$ cat src/rtl/seq_signed_divider_pkg.sv
// Shared definitions for the sequential signed divider: FSM encoding, default width, magnitude helper.
package div_pkg;

    localparam int N_DEF = 8;

    localparam logic [1:0] ST_IDLE = 2'd0;
    localparam logic [1:0] ST_RUN  = 2'd1;
    localparam logic [1:0] ST_FIX  = 2'd2;

    // Magnitude of an n-bit two's-complement value held in the low bits of v.
    // The most negative value maps to 2^(n-1), which still fits in n unsigned bits.
    function automatic logic [63:0] abs_n(input logic [63:0] v, input int unsigned n);
        logic [63:0] mask;
        logic [63:0] r;
        mask = (n >= 64) ? '1 : ((64'd1 << n) - 64'd1);
        r    = v & mask;
        if (r[n-1]) begin
            r = (~r + 64'd1) & mask;
        end
        return r;
    endfunction

endpackage

$ cat src/rtl/seq_signed_divider_shift_right.sv
// Divisor shift register: load places the value at the top of a 2N-1 bit field, en shifts right by one.
// Single-cycle update; load has priority over en, no backpressure.
module shift_right
    import div_pkg::*;
#(
    parameter int N = N_DEF
) (
    input  logic           clk,
    input  logic           rst,
    input  logic           load,
    input  logic           en,
    input  logic [N-1:0]   load_val,
    output logic [2*N-2:0] q
);

    always_ff @(posedge clk) begin
        if (rst) begin
            q <= '0;
        end else if (load) begin
            q <= {load_val, {(N-1){1'b0}}};
        end else if (en) begin
            q <= q >> 1;
        end
    end

endmodule

$ cat src/rtl/seq_signed_divider.sv
// Sequential signed restoring divider, one quotient bit per clock; done pulses N+2 cycles after start (2 for /0).
// start is only taken in IDLE; requests while busy are dropped, not queued.
module seq_signed_divider
    import div_pkg::*;
#(
    parameter int N = N_DEF
) (
    input  logic         clk,
    input  logic         rst,
    input  logic         start,
    input  logic [N-1:0] dividend,
    input  logic [N-1:0] divisor,
    output logic         busy,
    output logic         done,
    output logic [N-1:0] quotient,
    output logic [N-1:0] remainder,
    output logic         div_by_zero,
    output logic         overflow
);

    localparam int W  = 2*N - 1;
    localparam int CW = (N > 2) ? $clog2(N) : 1;
    localparam logic [CW-1:0] CNT_LAST = CW'(N - 1);
    localparam logic [N-1:0]  MIN_MAG  = {1'b1, {(N-1){1'b0}}};

    logic [1:0]    state;
    logic [1:0]    state_nxt;
    logic [W-1:0]  rem_reg;
    logic [W-1:0]  div_reg;
    logic [N-1:0]  q_reg;
    logic [N-1:0]  dvd_reg;
    logic [CW-1:0] cnt;
    logic          sign_q;
    logic          sign_r;
    logic          dz;
    logic          accept;
    logic          rem_ge;
    logic [N-1:0]  dvd_mag;
    logic [N-1:0]  dsr_mag;

    assign accept  = (state == ST_IDLE) && start;
    assign rem_ge  = (rem_reg >= div_reg);
    assign dvd_mag = N'(abs_n(64'(dividend), N));
    assign dsr_mag = N'(abs_n(64'(divisor), N));

    shift_right #(.N(N)) u_div_shift (
        .clk      (clk),
        .rst      (rst),
        .load     (accept),
        .en       (state == ST_RUN),
        .load_val (dsr_mag),
        .q        (div_reg)
    );

    always_ff @(posedge clk) begin
        if (rst) begin
            state <= ST_IDLE;
        end else begin
            state <= state_nxt;
        end
    end

    always_comb begin
        state_nxt = state;
        case (state)
            ST_IDLE: if (start) state_nxt = (divisor == '0) ? ST_FIX : ST_RUN;
            ST_RUN:  if (cnt == CNT_LAST) state_nxt = ST_FIX;
            ST_FIX:  state_nxt = ST_IDLE;
            default: state_nxt = ST_IDLE;
        endcase
    end

    always_comb begin
        busy = (state != ST_IDLE);
    end

    always_ff @(posedge clk) begin
        if (rst) begin
            rem_reg     <= '0;
            q_reg       <= '0;
            dvd_reg     <= '0;
            cnt         <= '0;
            sign_q      <= 1'b0;
            sign_r      <= 1'b0;
            dz          <= 1'b0;
            done        <= 1'b0;
            quotient    <= '0;
            remainder   <= '0;
            div_by_zero <= 1'b0;
            overflow    <= 1'b0;
        end else begin
            done <= 1'b0;
            case (state)
                ST_IDLE: begin
                    if (start) begin
                        sign_q      <= dividend[N-1] ^ divisor[N-1];
                        sign_r      <= dividend[N-1];
                        rem_reg     <= W'(dvd_mag);
                        q_reg       <= '0;
                        cnt         <= '0;
                        dvd_reg     <= dividend;
                        dz          <= (divisor == '0);
                        div_by_zero <= 1'b0;
                        overflow    <= 1'b0;
                    end
                end
                ST_RUN: begin
                    if (rem_ge) begin
                        rem_reg <= rem_reg - div_reg;
                    end
                    q_reg <= {q_reg[N-2:0], rem_ge};
                    cnt   <= cnt + 1'b1;
                end
                ST_FIX: begin
                    done <= 1'b1;
                    if (dz) begin
                        quotient    <= '1;
                        remainder   <= dvd_reg;
                        div_by_zero <= 1'b1;
                    end else begin
                        quotient  <= sign_q ? -q_reg : q_reg;
                        remainder <= sign_r ? -rem_reg[N-1:0] : rem_reg[N-1:0];
                        // A positive magnitude of 2^(N-1) cannot be represented; it wraps to the minimum.
                        overflow  <= (q_reg == MIN_MAG) && !sign_q;
                    end
                end
                default: ;
            endcase
        end
    end

endmodule

$ cat config.mk
export PLATFORM = asap7
export DESIGN_NAME = seq_signed_divider
export DESIGN_NICKNAME = d
export VERILOG_FILES = /design/src/rtl/seq_signed_divider_pkg.sv /design/src/rtl/seq_signed_divider_shift_right.sv /design/src/rtl/seq_signed_divider.sv
export SDC_FILE = /design/constraint.sdc
export NUM_CORES = 1
export LEC_CHECK = 0
export BUFFER_PORTS_ARGS = -buffer_cell BUFx2_ASAP7_75t_R
export CORE_ASPECT_RATIO = 1.4
export CORE_MARGIN = 1
export CORE_UTILIZATION = 55
export CORNER = TC
export DETAILED_ROUTE_END_ITERATION = 10
export PLACE_DENSITY = 0.78
export REMOVE_ABC_BUFFERS = 1
export SETUP_SLACK_MARGIN = 5.0
export SLEW_MARGIN = 5
export SYNTH_ARGS = -nofsm -noshare
export SYNTH_HDL_FRONTEND = slang
export SYNTH_SLANG_ARGS = --single-unit
$ cat constraint.sdc
# times in ps, capacitances in fF
create_clock -name clk -period 310 [get_ports clk]
set_input_delay 15.5 -clock clk [delete_from_list [all_inputs] [get_ports clk]]
set_output_delay 15.5 -clock clk [all_outputs]
set_load 5 [all_outputs]
$ cat asap7_excerpts/config.mk
# Excerpt of asap7/config.mk
# A value set with ?= is a default, which the design's own settings replace.
export DONT_USE_CELLS          = *x1p*_ASAP7* *xp*_ASAP7*
export DONT_USE_CELLS          += SDF* ICG*
export MIN_ROUTING_LAYER       ?= M2
export MIN_CLK_ROUTING_LAYER   ?= M4
export MAX_ROUTING_LAYER       ?= M7
$ cat asap7_excerpts/tech.lef
# Excerpt of asap7/lef/asap7_tech_1x_201209.lef
LAYER M1
  TYPE ROUTING ;
  DIRECTION VERTICAL ;
  PITCH 0.036 ;
  WIDTH 0.018 ;
END M1
LAYER M2
  TYPE ROUTING ;
  DIRECTION HORIZONTAL ;
  WIDTH 0.018 ;
  PITCH 0.045 0.036 ;
END M2
LAYER M3
  TYPE ROUTING ;
  DIRECTION VERTICAL ;
  PITCH 0.036 ;
  WIDTH 0.018 ;
END M3
LAYER M4
  TYPE ROUTING ;
  DIRECTION HORIZONTAL ;
  PITCH 0.048 ;
  WIDTH 0.024 ;
END M4
LAYER M5
  TYPE ROUTING ;
  DIRECTION VERTICAL ;
  PITCH 0.048 ;
  WIDTH 0.024 ;
END M5
LAYER M6
  TYPE ROUTING ;
  DIRECTION HORIZONTAL ;
  PITCH 0.064 ;
  WIDTH 0.032 ;
END M6
LAYER M7
  TYPE ROUTING ;
  DIRECTION VERTICAL ;
  PITCH 0.064 ;
  WIDTH 0.032 ;
  TYPE ROUTING ;
  DIRECTION VERTICAL ;
END M7
# Excerpt of asap7/lef/asap7sc7p5t_28_R_1x_220121a.lef
SITE asap7sc7p5t
  CLASS CORE ;
  SIZE 0.054 BY 0.270 ;
END asap7sc7p5t
$ cat asap7_excerpts/setRC.tcl
# Excerpt of asap7/setRC.tcl
# Resistance in kohm and capacitance in fF, per um of wire. Final timing uses extracted values instead.
set_layer_rc -layer M2 -resistance 4.62311E-02 -capacitance 1.84542E-01
set_layer_rc -layer M3 -resistance 3.63251E-02 -capacitance 1.53955E-01
set_layer_rc -layer M4 -resistance 2.03083E-02 -capacitance 1.89434E-01
set_layer_rc -layer M5 -resistance 1.93005E-02 -capacitance 1.71593E-01
set_layer_rc -layer M6 -resistance 1.18619E-02 -capacitance 1.76146E-01
set_layer_rc -layer M7 -resistance 1.25311E-02 -capacitance 1.47030E-01
set_wire_rc -signal -resistance 3.23151E-02 -capacitance 1.73323E-01
set_wire_rc -clock -resistance 5.13971E-02 -capacitance 1.44549E-01
$ cat asap7_excerpts/cells.lib
/* Parts of the Liberty data used for synthesis and timing (excerpt, values as in the source).
   Cells: for some kinds of gate, the type with the most instances after synthesis (run 1). It also
   covers part of the worst setup path after synthesis (run 1). Delay tables are given for some arcs
   of that path. All files have the units and conditions of the first. Everything else is left out.
   */
/* asap7/lib/NLDM/asap7sc7p5t_INVBUF_RVT_TT_nldm_220122.lib.gz */
library (asap7sc7p5t_INVBUF_RVT_TT_nldm_211120) {
  delay_model : table_lookup;
  capacitive_load_unit (1,ff);
  leakage_power_unit : "1pW";
  time_unit : "1ps";
  voltage_unit : "1V";
  nom_temperature : 25;
  nom_voltage : 0.7;
  operating_conditions (PVT_0P7V_25C) {
    process : 1;
    temperature : 25;
    voltage : 0.7;
  }
  cell (INVx1_ASAP7_75t_R) {
    area : 0.04374;
    leakage_power () {
      value : 51.1588;
    }
    pin (Y) {
      direction : output;
      function : "!A";
      max_capacitance : 46.08;
    }
    pin (A) {
      direction : input;
      capacitance : 0.619928;
      rise_capacitance : 0.619928;
      fall_capacitance : 0.619647;
    }
  }
}
/* asap7/lib/NLDM/asap7sc7p5t_OA_RVT_TT_nldm_211120.lib.gz */
library (asap7sc7p5t_OA_RVT_TT_nldm_211120) {
  lu_table_template (delay_template_7x7_x1) {
    variable_1 : input_net_transition;
    variable_2 : total_output_net_capacitance;
  }
  cell (OA211x2_ASAP7_75t_R) {
    area : 0.11664;
    pin (Y) {
      direction : output;
      function : "(A1 * B * C) + (A2 * B * C)";
      max_capacitance : 92.16;
      timing () {
        related_pin : "A2";
        timing_sense : positive_unate;
        timing_type : combinational;
        cell_fall (delay_template_7x7_x1) {
          index_1 ("5, 10, 20, 40, 80, 160, 320");
          index_2 ("1.44, 2.88, 5.76, 11.52, 23.04, 46.08, 92.16");
          values ( \
            "31.5578, 35.5282, 41.8861, 52.5695, 72.0952, 109.872, 184.95", \
            "32.887, 36.8456, 43.1907, 53.945, 73.4635, 111.245, 186.321", \
            "35.7935, 39.7477, 46.1009, 56.8596, 76.3913, 114.163, 189.254", \
            "42.454, 46.3592, 52.7151, 63.1819, 82.8913, 120.75, 195.743", \
            "53.2941, 57.3994, 63.9327, 74.7721, 94.315, 132.015, 206.982", \
            "68.507, 72.948, 79.8174, 90.9587, 110.754, 148.618, 223.711", \
            "90.3945, 95.163, 102.684, 114.278, 134.36, 172.45, 247.637" \
          );
        }
      }
    }
    pin (A1) {
      direction : input;
      capacitance : 0.488092;
      rise_capacitance : 0.483123;
      fall_capacitance : 0.488092;
    }
    pin (A2) {
      direction : input;
      capacitance : 0.516908;
      rise_capacitance : 0.516651;
      fall_capacitance : 0.516908;
    }
    pin (B) {
      direction : input;
      capacitance : 0.393812;
      rise_capacitance : 0.393812;
      fall_capacitance : 0.387549;
    }
    pin (C) {
      direction : input;
      capacitance : 0.404454;
      rise_capacitance : 0.404454;
      fall_capacitance : 0.395856;
    }
  }
}
/* asap7/lib/NLDM/asap7sc7p5t_SEQ_RVT_TT_nldm_220123.lib */
library (asap7sc7p5t_SEQ_RVT_TT_nldm_220123) {
  lu_table_template (delay_template_7x7) {
    variable_1 : input_net_transition;
    variable_2 : total_output_net_capacitance;
  }
  cell (DFFHQNx1_ASAP7_75t_R) {
    area : 0.2916;
    leakage_power () {
      value : 229.737;
    }
    pin (QN) {
      direction : output;
      function : "IQN";
      max_capacitance : 46.08;
      timing () {
        related_pin : "CLK";
        timing_sense : non_unate;
        timing_type : rising_edge;
        cell_rise (delay_template_7x7) {
          index_1 ("5, 10, 20, 40, 80, 160, 320");
          index_2 ("0.72, 1.44, 2.88, 5.76, 11.52, 23.04, 46.08");
          values ( \
            "46.8856, 51.7585, 59.6949, 73.0025, 96.6372, 142.289, 233.065", \
            "48.6113, 53.4897, 61.4278, 74.7336, 98.3684, 144.016, 234.801", \
            "51.8696, 56.7494, 64.6866, 77.9935, 101.628, 147.28, 238.056", \
            "57.2704, 62.1524, 70.0953, 83.3979, 107.046, 152.682, 243.462", \
            "64.7174, 69.5804, 77.5282, 90.8352, 114.478, 160.117, 250.894", \
            "74.8327, 79.7006, 87.6505, 100.964, 124.6, 170.263, 261.046", \
            "88.0252, 92.9301, 100.866, 114.184, 137.832, 183.475, 274.383" \
          );
        }
      }
    }
    pin (CLK) {
      direction : input;
      capacitance : 0.474736;
      rise_capacitance : 0.474467;
      fall_capacitance : 0.474736;
    }
    pin (D) {
      direction : input;
      capacitance : 0.558822;
      rise_capacitance : 0.558822;
      fall_capacitance : 0.555706;
    }
    ff (IQN,IQNN) {
      clocked_on : "CLK";
      next_state : "!D";
    }
  }
}
/* asap7/lib/NLDM/asap7sc7p5t_SIMPLE_RVT_TT_nldm_211120.lib.gz */
library (asap7sc7p5t_SIMPLE_RVT_TT_nldm_211120) {
  lu_table_template (delay_template_7x7_x1) {
    variable_1 : input_net_transition;
    variable_2 : total_output_net_capacitance;
  }
  cell (AND2x2_ASAP7_75t_R) {
    area : 0.08748;
    leakage_power () {
      value : 149.786;
    }
    pin (Y) {
      direction : output;
      function : "(A * B)";
      max_capacitance : 92.16;
    }
    pin (A) {
      direction : input;
      capacitance : 0.483326;
      rise_capacitance : 0.483326;
      fall_capacitance : 0.470103;
    }
    pin (B) {
      direction : input;
      capacitance : 0.526322;
      rise_capacitance : 0.526025;
      fall_capacitance : 0.526322;
    }
  }
  cell (NAND3x1_ASAP7_75t_R) {
    area : 0.16038;
    pin (Y) {
      direction : output;
      function : "(!A) + (!B) + (!C)";
      max_capacitance : 46.08;
      timing () {
        related_pin : "A";
        timing_sense : negative_unate;
        timing_type : combinational;
        cell_rise (delay_template_7x7_x1) {
          index_1 ("5, 10, 20, 40, 80, 160, 320");
          index_2 ("0.72, 1.44, 2.88, 5.76, 11.52, 23.04, 46.08");
          values ( \
            "9.71966, 12.912, 18.8652, 30.5001, 53.3119, 98.8595, 189.72", \
            "11.3583, 14.5689, 20.5383, 32.164, 55.0743, 100.603, 191.537", \
            "14.7133, 18.0417, 23.9237, 35.6687, 58.6012, 104.261, 195.142", \
            "19.5648, 24.0707, 31.2752, 42.906, 65.9822, 111.641, 202.353", \
            "26.5567, 32.7135, 42.4809, 57.1738, 81.1488, 126.105, 217.32", \
            "37.1159, 45.3909, 58.5854, 78.8915, 109.682, 156.915, 247.111", \
            "53.4561, 64.2984, 82.1594, 109.106, 151.982, 214.241, 308.337" \
          );
        }
      }
    }
    pin (A) {
      direction : input;
      capacitance : 1.29358;
      rise_capacitance : 1.29249;
      fall_capacitance : 1.29358;
    }
    pin (B) {
      direction : input;
      capacitance : 1.26033;
      rise_capacitance : 1.26033;
      fall_capacitance : 1.20717;
    }
    pin (C) {
      direction : input;
      capacitance : 1.208;
      rise_capacitance : 1.208;
      fall_capacitance : 1.14982;
    }
  }
}
# Use of the excerpt's cells after synthesis (run 1)
synth_cell_usage:
  columns: ["cell", "n", "area_um2"]
  rows:
  - ["DFFHQNx1", 72, 20.995]
  - ["INVx1", 67, 2.931]
  - ["AND2x2", 45, 3.937]
  - ["OA211x2", 38, 4.432]
  - ["NAND3x1", 1, 0.160]
  - ["types not in the excerpt (32)", 364, 40.197]
  - ["all cells", 587, 72.652]

# Worst setup path after synthesis (run 1), arc by arc
# OpenSTA, ideal clock, no wires.
synth_path_start:
  path_type: "register to register"
  launch_clk_at_ps: 0.0
synth_path_arcs:
  columns: ["cell", "arc", "edge_in_out", "in_slew_ps", "fanout", "load_fF", "arc_delay_ps", "out_arrival_ps"]
  rows:
  - ["DFFHQNx1", "CLK->QN", "rise->rise", 0.0, 1, 0.63, 44.5, 44.5]
  - ["BUFx3", "A->Y", "rise->rise", 17.0, 7, 4.96, 24.8, 69.4]
  - ["AND2x2", "B->Y", "rise->rise", 18.8, 2, 1.98, 25.1, 94.4]
  - ["FAx1", "CI->CON", "rise->fall", 14.3, 2, 1.79, 23.5, 117.9]
  - ["MAJx2", "C->Y", "fall->fall", 42.9, 2, 1.10, 36.5, 154.5]
  - ["OA211x2", "A2->Y", "fall->fall", 11.4, 1, 0.53, 30.8, 185.3]
  - ["BUFx2", "A->Y", "fall->fall", 12.5, 5, 4.64, 27.3, 212.6]
  - ["NAND3x1", "A->Y", "fall->rise", 20.0, 1, 0.47, 13.6, 226.2]
  - ["AND5x1", "D->Y", "rise->rise", 18.5, 2, 1.54, 45.5, 271.7]
  - ["AND4x1", "D->Y", "rise->rise", 23.7, 1, 0.55, 31.5, 303.2]
  - ["OA21x2", "A1->Y", "rise->rise", 13.4, 1, 0.56, 21.4, 324.7]
synth_capture:
  t_arrival_ps: 324.7
  required_time_ps: 292.1
  setup_slack_ps: -32.5

==> reports/qor.yml, run 1 <==
clock_tree:
  path_clk_slew_ps: 26
  clkLatencyLatePin_ps: 64
  tritoncts: "done"
  htreeDepth: 3
  cts_buffers: 9
  root_buffer: "BUFx4"
  cts.sinks: 72
  cts_buffer_depth: 2
sta:
  fin_crit_ps: 334
  fmax_mhz: 3000
  slew_violations: 0
  setup_violations: 13
  fin_setup_tns_ps: -155
  worst_pin_slew_ps: 168
  hold_viol: 0
  rsz0062_at_grt: "yes"
  finalClockSkew_ps: 3.95
  slew_headroom_pct: 47.4
  finalWorstSetupSlack_ps: -23.8
  fin_crit_sh_pct: 108
layout:
  finalNonFillerCells: 816
  diodes: 0
  fillCellCount: 665
  multi_input_area_um2: 45.4
  seq_area_um2: 21.0
  final_util_pct: 67.5
  area_delta_synth_final_pct: 21.3
  drive_gt1_share_pct: 47.8
  finalNetCount: 731
synth:
  yosysWarningCount: 1
  syn_area_um2: 72.7
  async_flop_share_pct: 0
  synth_top_area_cell: "DFFHQNx1"
  yosysMostFrequentCell: "DFFHQNx1"
  synth-main-ff-cell: "DFFHQNx1"
  yosys-top-cells-area: "DFFHQNx1, XNOR2x2, OA211x2, AND2x2, NAND2x1"
  synth_common_cells: "DFFHQNx1, INVx1, AND2x2"
  yosysSeqAreaShare_pct: 28.9
  yosysTopAreaCellShare_pct: 28.9
  synthDistinctLibCells: 37
  ys_ff_latch: 72
  syn_inst: 587
  syn_avg_cell_area_um2: 0.124
global_route:
  grt_first_pass_wirelength_um: 2600
  grt_pass1_vias: 5639
  gr-total-overflow: 0
  grt_start_max_net_pins: 32
  grt_util_all_layers_pct: 10.8
critical_path:
  crit_required_ps: 369
  criticalPathCategory: "reg -> reg"
  crit_path_end_kind: "flop"
  cp-start-kind: "flop"
  cp_max_fo: 4
  cp_data_arrival_time_ps: 393
place:
  hpwl_um: 1190
  gp_congestion: 0.569
  dp_cells: 771
  numPortBuffers: 38
drt:
  drt-pass1-iter-count: 4
  viasPerCell: 7.25
  route.vias.total: 5920
  wl_m4_um: 143
  final_antenna_net_count: 0
  drt_iter0_markers: 156
  m2_length_um: 542
  wl_um: 1620
  route.detailed.drc: 0
  avgRoutedWirePerCell_um: 1.99
  dr_wl_m3_um: 892
floorplan:
  num_io_pins: 39
  die_x_um: 11.7
  core_um2: 130
  die_height_um: 15.6
  dieArea_um2: 183
  initial_utilization_pct: 55.7
  rows: 50
power_and_ir_drop:
  irDropWorstVdd_mv: 4.85
  p_total_mw: 1.36
  p_per_area_nw_per_um2: 15500
  p_leak_nw: 86.5
run_status:
  violations: "setup timing"
  status: "finished, violations left"
flow_run:
  maxCapViolCount: 0
hold_path:
  min_path_type: "in -> reg"
[what timing repair did]
item | CTS | global route
pin swaps | 25 | 10
endpoints found under the hold margin | 9 | 0
endpoints found under the setup margin | 16 | 16
resized for setup | 11 | 5
hold buffers | 9 | 0
setup buffers | 17 | 3
[critical path, cell delays in order (launching register included)]
cell      delay [ps]
DFFHQNx1          56
INVx1             18
AND2x2            26
FAx1              24
MAJx2             36
OA211x2           40
AOI21x1           22
XNOR2x2           39
AO221x1           29
OA211x2           37
[metal layers]
metal | vias to the layer above | global-route usage (%) | part of all wire (%)
M7 | - | 0 | 0
M6 | 0 | 0 | 0
M5 | 0 | 2.43 | 2.7
M4 | 46 | 2.05 | 8.8
M3 | 379 | 25.2 | 55
M1 | 2305 | - | -
M2 | 3190 | 21.9 | 33
[cell type report]
| class | count | area share [%] |
|---|---|---|
| well taps | 100 | 3.31 |
| clock inverters | 3 | 0.348 |
| multi-input cells | 406 | 51.6 |
| repair buffers | 155 | 15.2 |
| inverters | 67 | 3.39 |
| flip-flops and latches | 72 | 23.8 |
| clock buffers | 13 | 2.35 |
[power breakdown]
part	internal, mW	total, mW	switching, mW
registers	0.319	0.345	0.0259
logic	0.429	0.772	0.343
clock network	0.139	0.248	0.110
[stage by stage]
stage / worst slack [ps] / hold WS [ps] / area, µm²
after floorplan: -85.6 / 10.2 / 69.2
after global placement: -27.0 / 56.9 / 82.7
after detailed placement: -37.2 / 56.8 / 82.7
after CTS: -21.6 / 1.74 / 87.7
after global routing: -29.5 / 1.02 / 88.1
final: -23.8 / 2.39 / 88.1
[final timing paths]
check	start	endpoint	slack [ps]	cells after the start
worst max-delay path	u_div_shift.q[0]$_SDFFE_PP0P_	rem_reg[6]$_SDFFE_PP0P_	-24	9
worst min-delay path	dividend[4]	dvd_reg[4]$_SDFFE_PP0P_	2	3
worst max register to register	u_div_shift.q[0]$_SDFFE_PP0P_	rem_reg[6]$_SDFFE_PP0P_	-24	9
worst min register to register	remainder[2]$_SDFFE_PP0P_	remainder[2]$_SDFFE_PP0P_	58	1
[cells in the final DEF, fill, tap and decap left out, types with 7 or more instances in the layout]
cell type / instances
AND2x2: 44
AND3x1: 24
AND4x1: 16
AND5x1: 8
AO21x1: 27
AO221x1: 13
AO32x1: 9
AOI211x1: 7
BUFx2: 48
BUFx3: 99
BUFx4: 9
BUFx6f: 9
DFFHQNx1: 72
INVx1: 63
NAND2x1: 41
NOR2x1: 25
OA211x2: 38
OA21x2: 19
OAI21x1: 8
OAI22x1: 10
OR2x2: 13
OR3x1: 17
OR4x1: 9
XNOR2x1: 7
XNOR2x2: 33
[logic make-up after synthesis]
group | after synthesis | share of synthesized area, %
AOI/OAI and AO/OA | 157 | 26.5
xor gates and xnor gates | 44 | 9.85
adders and majority gates | 3 | 0.642
buffers and inverters | 109 | 8.73
DFF | 72 | 28.9
and+or+nand+nor | 202 | 25.4
Note: power is estimated with default switching activity, not from simulation.
==> run 2: changes to the inputs <==
Settings changed: CORE_UTILIZATION 55 to 56, CTS_BUF_LIST from default to BUFx8_ASAP7_75t_R, PLACE_DENSITY 0.78 to 0.8.
==> run 2 against run 1 <==
Against the previous run:
- the flow still finishes with violations (setup timing)
- fmax is 2.9% higher
- hold slack improved by 3.8 ps
- setup slack improved by 9.5 ps
- routed wire length fell by 0.74%
- largest cell class unchanged
- first-iteration DRC count rose by 21%
- count of clock-buffer cells in the layout down 4
- critical path type unchanged
- power shrank 2.2%
==> reports/qor.yml, run 2 (synthesis results as in run 1) <==
critical_path:
  r2r-start: "u_div_shift.q[0]$_SDFFE_PP0P_"  # unchanged
  crit_path_cell_trace: "INVx1, AND2x2, FAx1, MAJx2, OA211x2, NAND3x1, AND5x1, AND4x1, OA21x2"  # was INVx1, AND2x2, FAx1, MAJx2, OA211x2, AOI21x1, XNOR2x2, AO221x1, OA211x2
  criticalPathCategory: "reg -> reg"  # unchanged
  cp_max_fo: 4  # unchanged
  crit_slowest_cell: "DFFHQNx1"  # unchanged
  cp-start-kind: "flop"  # unchanged
  reg2reg_slack_ps: -14  # was -24 ps
  r2r_end: "rem_reg[12]$_SDFFE_PP0P_"  # was rem_reg[6]$_SDFFE_PP0P_
  crit_path_end_kind: "flop"  # unchanged
  ff2ff_path_depth: 9  # unchanged
  crit_family: "simple AND/OR/NAND/NOR gates"  # was compound AO/OA/AOI/OAI gates
  crit_buf_inv: 1  # unchanged
  cp_data_arrival_time_ps: 366  # was 393 ps
  critical-path-max-stage-delay_ps: 53  # was 56 ps
  crit_required_ps: 351  # was 369 ps
global_route:
  grt_pass1_vias: 5519  # was 5639
  grtUsagem4_pct: 2.32  # was 2.05%
  globalRoutem3Util_pct: 25.2  # about the same
  busiest_layer: "M3"  # unchanged
  globalRoutem2Util_pct: 22.8  # was 21.9%
  gr-total-overflow: 0  # unchanged
  grt_util_all_layers_pct: 11.0  # was 10.8%
  grt_start_max_net_pins: 32  # unchanged
  grt_first_pass_wirelength_um: 2610  # was 2600 µm
power_and_ir_drop:
  intPower_uw: 857  # was 886 µW
  seqPwrFrac_pct: 26.2  # was 25.3%
  p_per_area_nw_per_um2: 15400  # was 15500 nW/µm²
  switching_power_uw: 478  # about the same
  irDropWorstVdd_mv: 5.16  # was 4.85 mV
  combPwrFrac_pct: 57.3  # was 56.6%
  p_leak_nw: 83.9  # was 86.5 nW
  switching_share_pct: 35.8  # was 35.1%
  pwr-share-clk_pct: 16.6  # was 18.2%
sta:
  fin_crit_ps: 324  # was 334 ps
  slew_violations: 0  # unchanged
  fin_crit_sh_pct: 105  # was 108%
  finalWorstSetupSlack_ps: -14.3  # was -23.8 ps
  rsz0062_at_grt: "yes"  # unchanged
  setup_violations: 15  # was 13
  worst_pin_slew_ps: 165  # was 168 ps
  fmax_mhz: 3080  # was 3000 MHz
  slew_headroom_pct: 48.3  # was 47.4%
  holdWs_ps: 6.23  # was 2.39 ps
  hold_viol: 0  # unchanged
  finalClockSkew_ps: 3.29  # was 3.95 ps
layout:
  finalNonFillerCells: 803  # was 816
  layout_common_cells: "BUFx3, DFFHQNx1, INVx1, AND2x2, BUFx2"  # was BUFx3, DFFHQNx1, INVx1, BUFx2, AND2x2
  diodes: 0  # unchanged
  drive_gt1_share_pct: 46.0  # was 47.8%
  finalNetCount: 720  # was 731
  area_delta_synth_final_pct: 19.4  # was 21.3%
  final_common_cell: "BUFx3"  # unchanged
floorplan:
  die_height_um: 15.5  # was 15.6 µm
  initial_utilization_pct: 57.5  # was 55.7%
  core_um2: 126  # was 130 µm²
  num_io_pins: 39  # unchanged
  die_x_um: 11.6  # was 11.7 µm
  dieArea_um2: 180  # was 183 µm²
  rows: 49  # was 50
drt:
  route.vias.total: 5875  # was 5920
  viasPerCell: 7.32  # was 7.25
  drt_iter0_markers: 189  # was 156
  avgRoutedWirePerCell_um: 2.00  # was 1.99 µm
  wl_um: 1610  # was 1620 µm
  drt-pass1-iter-count: 4  # unchanged
  route.detailed.drc: 0  # unchanged
  final_antenna_net_count: 0  # unchanged
clock_tree:
  cts.sinks: 72  # unchanged
  htreeDepth: 3  # unchanged
  root_buffer: "BUFx8"  # was BUFx4
  clkLatencyLatePin_ps: 54  # was 64 ps
  tritoncts: "done"  # unchanged
  cts_buffer_depth: 2  # unchanged
  path_clk_slew_ps: 16  # was 26 ps
  cts_buffers: 9  # unchanged
place:
  hpwl_um: 1210  # was 1190 µm
  gp_congestion: 0.584  # was 0.569
  dp_cells: 768  # was 771
  numPortBuffers: 38  # unchanged
hold_path:
  holdPathEnd: "u_div_shift.q[14]$_SDFFE_PP0P_"  # was dvd_reg[4]$_SDFFE_PP0P_
  hold_depth: 4  # was 3
  min_path_type: "in -> reg"  # unchanged
  hp-start: "divisor[6]"  # was dividend[4]
run_status:
  status: "finished, violations left"  # unchanged
  violations: "setup timing"  # unchanged
flow_run:
  maxCapViolCount: 0  # unchanged
## run 2: changes by cell type in the layout (fill, tap and decap cells not counted), sizes merged
cell,previous run,this run
BUF,168,153
INV,70,74
## run 2: cell type report
| cell class | count | area [µm²] |
|---|---|---|
| Timing Repair Buffer | 144 | 12.5 |
| Inverter | 67 | 2.93 |
| Fill cell | 604 | 39.7 |
| Clock buffer | 9 | 1.57 |
| Tap cell | 98 | 2.86 |
| Sequential cell | 72 | 21.0 |
| Clock inverter | 7 | 0.583 |
| Multi-Input combinational cell | 406 | 45.3 |
## run 2: per-layer routing
metal,share of wire (%),wire [µm]
M7,0,0
M6,0,0
M5,2.6,42
M4,9.7,156
M3,55,887
M2,33,523
## run 2: worst max path at each step
stage / start / endpoint / slack (ps) / depth (start not counted)
floorplan: state[0]$_SDFFE_PP0P_ / rem_reg[7]$_SDFFE_PP0P_ / -86 / 6
global placement: u_div_shift.q[0]$_SDFFE_PP0P_ / rem_reg[12]$_SDFFE_PP0P_ / -13 / 9
detailed placement: u_div_shift.q[0]$_SDFFE_PP0P_ / rem_reg[12]$_SDFFE_PP0P_ / -19 / 9
CTS: u_div_shift.q[0]$_SDFFE_PP0P_ / rem_reg[12]$_SDFFE_PP0P_ / -13 / 9
global route: u_div_shift.q[0]$_SDFFE_PP0P_ / rem_reg[12]$_SDFFE_PP0P_ / -22 / 9
finish: u_div_shift.q[0]$_SDFFE_PP0P_ / rem_reg[12]$_SDFFE_PP0P_ / -14 / 9
## run 2: repair_timing
action | CTS | global route
hold buffers | 7 | 0
setup endpoints to repair | 15 | 16
gates resized for setup | 10 | 0
pin swaps | 19 | 6
endpoints found under the hold margin | 7 | 0
setup buffers | 8 | 3
cloned | 1 | 0
## run 2: power by group through the flow
stage          sequential (mW)  combinational (mW)  clock [mW]
6_report                 0.349               0.764       0.221
3_3_place_gp             0.358               0.701           0
5_1_grt                  0.352               0.789       0.229
3_5_place_dp             0.359               0.710           0
4_1_cts                  0.350               0.748       0.222
2_1_floorplan            0.371               0.496           0
## run 2: through the flow
stage	worst slack (ps)	power [mW]	TNS (ps)	area, µm²	utilization, %
floorplan	-85.6	0.867	-1168	69.2	-
detailed placement	-18.7	1.07	-103	82.7	65.4
CTS	-13.3	1.32	-73.6	86.5	68.4
global route	-22.0	1.37	-212	86.7	68.6
finish	-14.3	1.33	-89.0	86.7	68.6
global placement	-13.0	1.06	-51.1	82.7	65.4
## run 2: worst register-to-register path, stage by stage, from the launching register on
cell and delay (ps):
DFFHQNx1 53, INVx1 15, AND2x2 25, FAx1 25, MAJx2 37, OA211x2 41, NAND3x1 16, AND5x1 47
AND4x1 33, OA21x2 22
==> run 3: changes to the inputs <==
Settings changed: CORE_UTILIZATION 56 to 57, PLACE_DENSITY 0.8 to 0.78.
Clock period 310 ps to 360 ps, I/O delays scaled along.
==> run 3 against run 2 <==
Against the previous run:
- the run now ends clean
- critical endpoint is now rem_reg[6]$_SDFFE_PP0P_
- setup slack better by 29 ps
- critical path type unchanged
- combinational power is 31% lower
- cell area is 7.5% lower
- non-clock buffer count is 73 lower
- sequential share of layout area is 2.0 points higher
- fmax is 6.0% lower
- routed wire length is 3.4% lower
==> reports/qor.yml, run 3 (synthesis results as in run 1) <==
layout:
  final_util_pct: 63.8  # was 68.6%
  drive_gt1_share_pct: 39.8  # was 46.0%
  fillCellCount: 681  # was 604
  final_common_cell: "DFFHQNx1"  # was BUFx3
  diodes: 0  # unchanged
  finalNetCount: 648  # was 720
  layout_common_cells: "DFFHQNx1, INVx1, AND2x2, BUFx2, NAND2x1"  # was BUFx3, DFFHQNx1, INVx1, AND2x2, BUFx2
  area_delta_synth_final_pct: 10.4  # was 19.4%
critical_path:
  crit_family: "compound AO/OA/AOI/OAI gates"  # was simple AND/OR/NAND/NOR gates
  crit_path_end_kind: "flop"  # unchanged
  r2r_end: "rem_reg[6]$_SDFFE_PP0P_"  # was rem_reg[12]$_SDFFE_PP0P_
  criticalPathCategory: "reg -> reg"  # unchanged
  cp-start-kind: "flop"  # unchanged
  crit_path_cell_trace: "INVx1, AO22x1, AO32x1, OA21x2, BUFx3, OAI21x1, AO221x1, OA211x2"  # was INVx1, AND2x2, FAx1, MAJx2, OA211x2, NAND3x1, AND5x1, AND4x1, OA21x2
  crit_buf_inv: 2  # was 1
  reg2reg_slack_ps: 15  # was -14 ps
  crit_required_ps: 403  # was 351 ps
  r2r-start: "rem_reg[5]$_SDFFE_PP0P_"  # was u_div_shift.q[0]$_SDFFE_PP0P_
  ff2ff_path_depth: 8  # was 9
  critical-path-max-stage-delay_ps: 74  # was 53 ps
  cp_data_arrival_time_ps: 388  # was 366 ps
  cp_max_fo: 8  # was 4
  crit_slowest_cell: "DFFHQNx1"  # unchanged
drt:
  drt_iter0_markers: 130  # was 189
  final_antenna_net_count: 0  # unchanged
  drt-pass1-iter-count: 4  # unchanged
  route.detailed.drc: 0  # unchanged
  wl_um: 1560  # was 1610 µm
  avgRoutedWirePerCell_um: 2.13  # was 2.00 µm
  route.vias.total: 5656  # was 5875
  viasPerCell: 7.74  # was 7.32
sta:
  rsz0062_at_grt: "no"  # was yes
  worst_pin_slew_ps: 165  # about the same
  fmax_mhz: 2900  # was 3080 MHz
  fin_setup_tns_ps: 0  # was -89.0 ps
  slew_violations: 0  # unchanged
  setup_violations: 0  # was 15
  slew_headroom_pct: 48.6  # was 48.3%
  fin_crit_sh_pct: 95.8  # was 105%
  hold_viol: 0  # unchanged
  fin_crit_ps: 345  # was 324 ps
  finalClockSkew_ps: 3.36  # was 3.29 ps
  finalWorstSetupSlack_ps: 15.0  # was -14.3 ps
clock_tree:
  tritoncts: "done"  # unchanged
  root_buffer: "BUFx8"  # unchanged
  cts_buffers: 9  # unchanged
  htreeDepth: 3  # unchanged
  cts_setup_buffers: 0  # was 8
  path_clk_slew_ps: 17  # was 16 ps
  clkLatencyLatePin_ps: 54  # about the same
  cts.sinks: 72  # unchanged
  cts_buffer_depth: 2  # unchanged
place:
  post-place-ws_ps: 11.2  # was -18.7 ps
  hpwl_um: 1120  # was 1210 µm
  numPortBuffers: 38  # unchanged
  gp_congestion: 0.593  # was 0.584
power_and_ir_drop:
  irDropWorstVdd_mv: 4.42  # was 5.16 mV
  seqPwrFrac_pct: 29.3  # was 26.2%
  switching_share_pct: 37.3  # was 35.8%
  switching_power_uw: 390  # was 478 µW
  p_per_area_nw_per_um2: 13100  # was 15400 nW/µm²
  p_total_mw: 1.05  # was 1.33 mW
  intPower_uw: 657  # was 857 µW
  combPwrFrac_pct: 50.6  # was 57.3%
  pwr-share-clk_pct: 20.1  # was 16.6%
  p_leak_nw: 71.9  # was 83.9 nW
global_route:
  gr-total-overflow: 0  # unchanged
  grt_first_pass_wirelength_um: 2440  # was 2610 µm
  grt_start_max_net_pins: 32  # unchanged
  grtUsagem4_pct: 2.20  # was 2.32%
  busiest_layer: "M3"  # unchanged
  globalRoutem3Util_pct: 24.6  # was 25.2%
  globalRoutem2Util_pct: 21.6  # was 22.8%
  grt_pass1_vias: 5209  # was 5519
  grt_util_all_layers_pct: 10.6  # was 11.0%
hold_path:
  hp-start: "dividend[0]"  # was divisor[6]
  min_path_type: "in -> reg"  # unchanged
  holdPathEnd: "dvd_reg[0]$_SDFFE_PP0P_"  # was u_div_shift.q[14]$_SDFFE_PP0P_
  hold_depth: 2  # was 4
floorplan:
  initial_utilization_pct: 57.8  # was 57.5%
  rows: 49  # unchanged
  num_io_pins: 39  # unchanged
  die_x_um: 11.5  # was 11.6 µm
  die_height_um: 15.4  # was 15.5 µm
  dieArea_um2: 177  # was 180 µm²
  core_um2: 126  # about the same
run_status:
  status: "complete, no violations"  # was finished, violations left
flow_run:
  maxCapViolCount: 0  # unchanged
==> run 3: cell types whose count changed in the layout (fill, tap and decap cells not counted), moves of 2 or more <==
cell,change
INVx3,-3
INVx4,+3
BUFx6f,-9
BUFx8,+2
BUFx3,-62
BUFx2,-2
==> run 3: power groups by stage <==
stage	clock, mW	sequential (mW)	combinational, mW
floorplan	0	0.319	0.427
global placement	0	0.314	0.510
detailed placement	0	0.315	0.515
CTS	0.210	0.307	0.519
global route	0.219	0.308	0.548
finish	0.211	0.307	0.530
==> run 3: worst max-delay path by stage <==
stage                                  startpoint                  endpoint  slack [ps]  cells after the start
floorplan                   state[0]$_SDFFE_PP0P_   rem_reg[7]$_SDFFE_PP0P_         -36                      6
global placement          rem_reg[5]$_SDFFE_PP0P_  rem_reg[13]$_SDFFE_PP0P_          17                      7
detailed placement        rem_reg[5]$_SDFFE_PP0P_  rem_reg[13]$_SDFFE_PP0P_          11                      7
CTS                       rem_reg[5]$_SDFFE_PP0P_   rem_reg[7]$_SDFFE_PP0P_           9                      7
global route        u_div_shift.q[0]$_SDFFE_PP0P_  rem_reg[14]$_SDFFE_PP0P_           7                      9
finish                    rem_reg[5]$_SDFFE_PP0P_   rem_reg[6]$_SDFFE_PP0P_          15                      8
==> run 3: layer usage <==
| layer | up-vias | wire length (µm) |
|---|---|---|
| M4 | 43 | 142 |
| M2 | 3098 | 525 |
| M5 | 0 | 32 |
| M6 | 0 | 0 |
| M3 | 373 | 854 |
| M7 | - | 0 |
| M1 | 2142 | - |
==> run 3: worst register-to-register path: stages, from the launching register on <==
cell      delay (ps)
DFFHQNx1          74
INVx1             27
AO22x1            35
AO32x1            37
OA21x2            31
BUFx3             24
OAI21x1           37
AO221x1           43
OA211x2           27
==> run 3: area by class of cell <==
class	instances	area (µm²)	share of cell area (%)
repair buffers	71	5.58	6.96
multi-input cells	407	45.5	56.7
inverters	67	2.93	3.65
well taps	98	2.86	3.56
flip-flops and latches	72	21.0	26.2
clock inverters	5	0.481	0.600
clock buffers	11	1.92	2.40
==> run 3: per-stage QoR <==
stage	cell area (µm²)	hold slack (ps)	instances
2_1_floorplan	69.2	12.7	545
4_1_cts	79.9	0.101	728
3_5_place_dp	77.3	58.2	709
3_3_place_gp	77.3	58.2	709
6_report	80.2	1.21	731
5_1_grt	80.2	0.385	731
==> run 3: what timing repair did <==
action / 4_1_cts / 5_1_grt
resized for setup: 0 / 0
hold endpoints to repair: 3 / 2
hold buffers: 3 / 2
setup endpoints to repair: 0 / 8
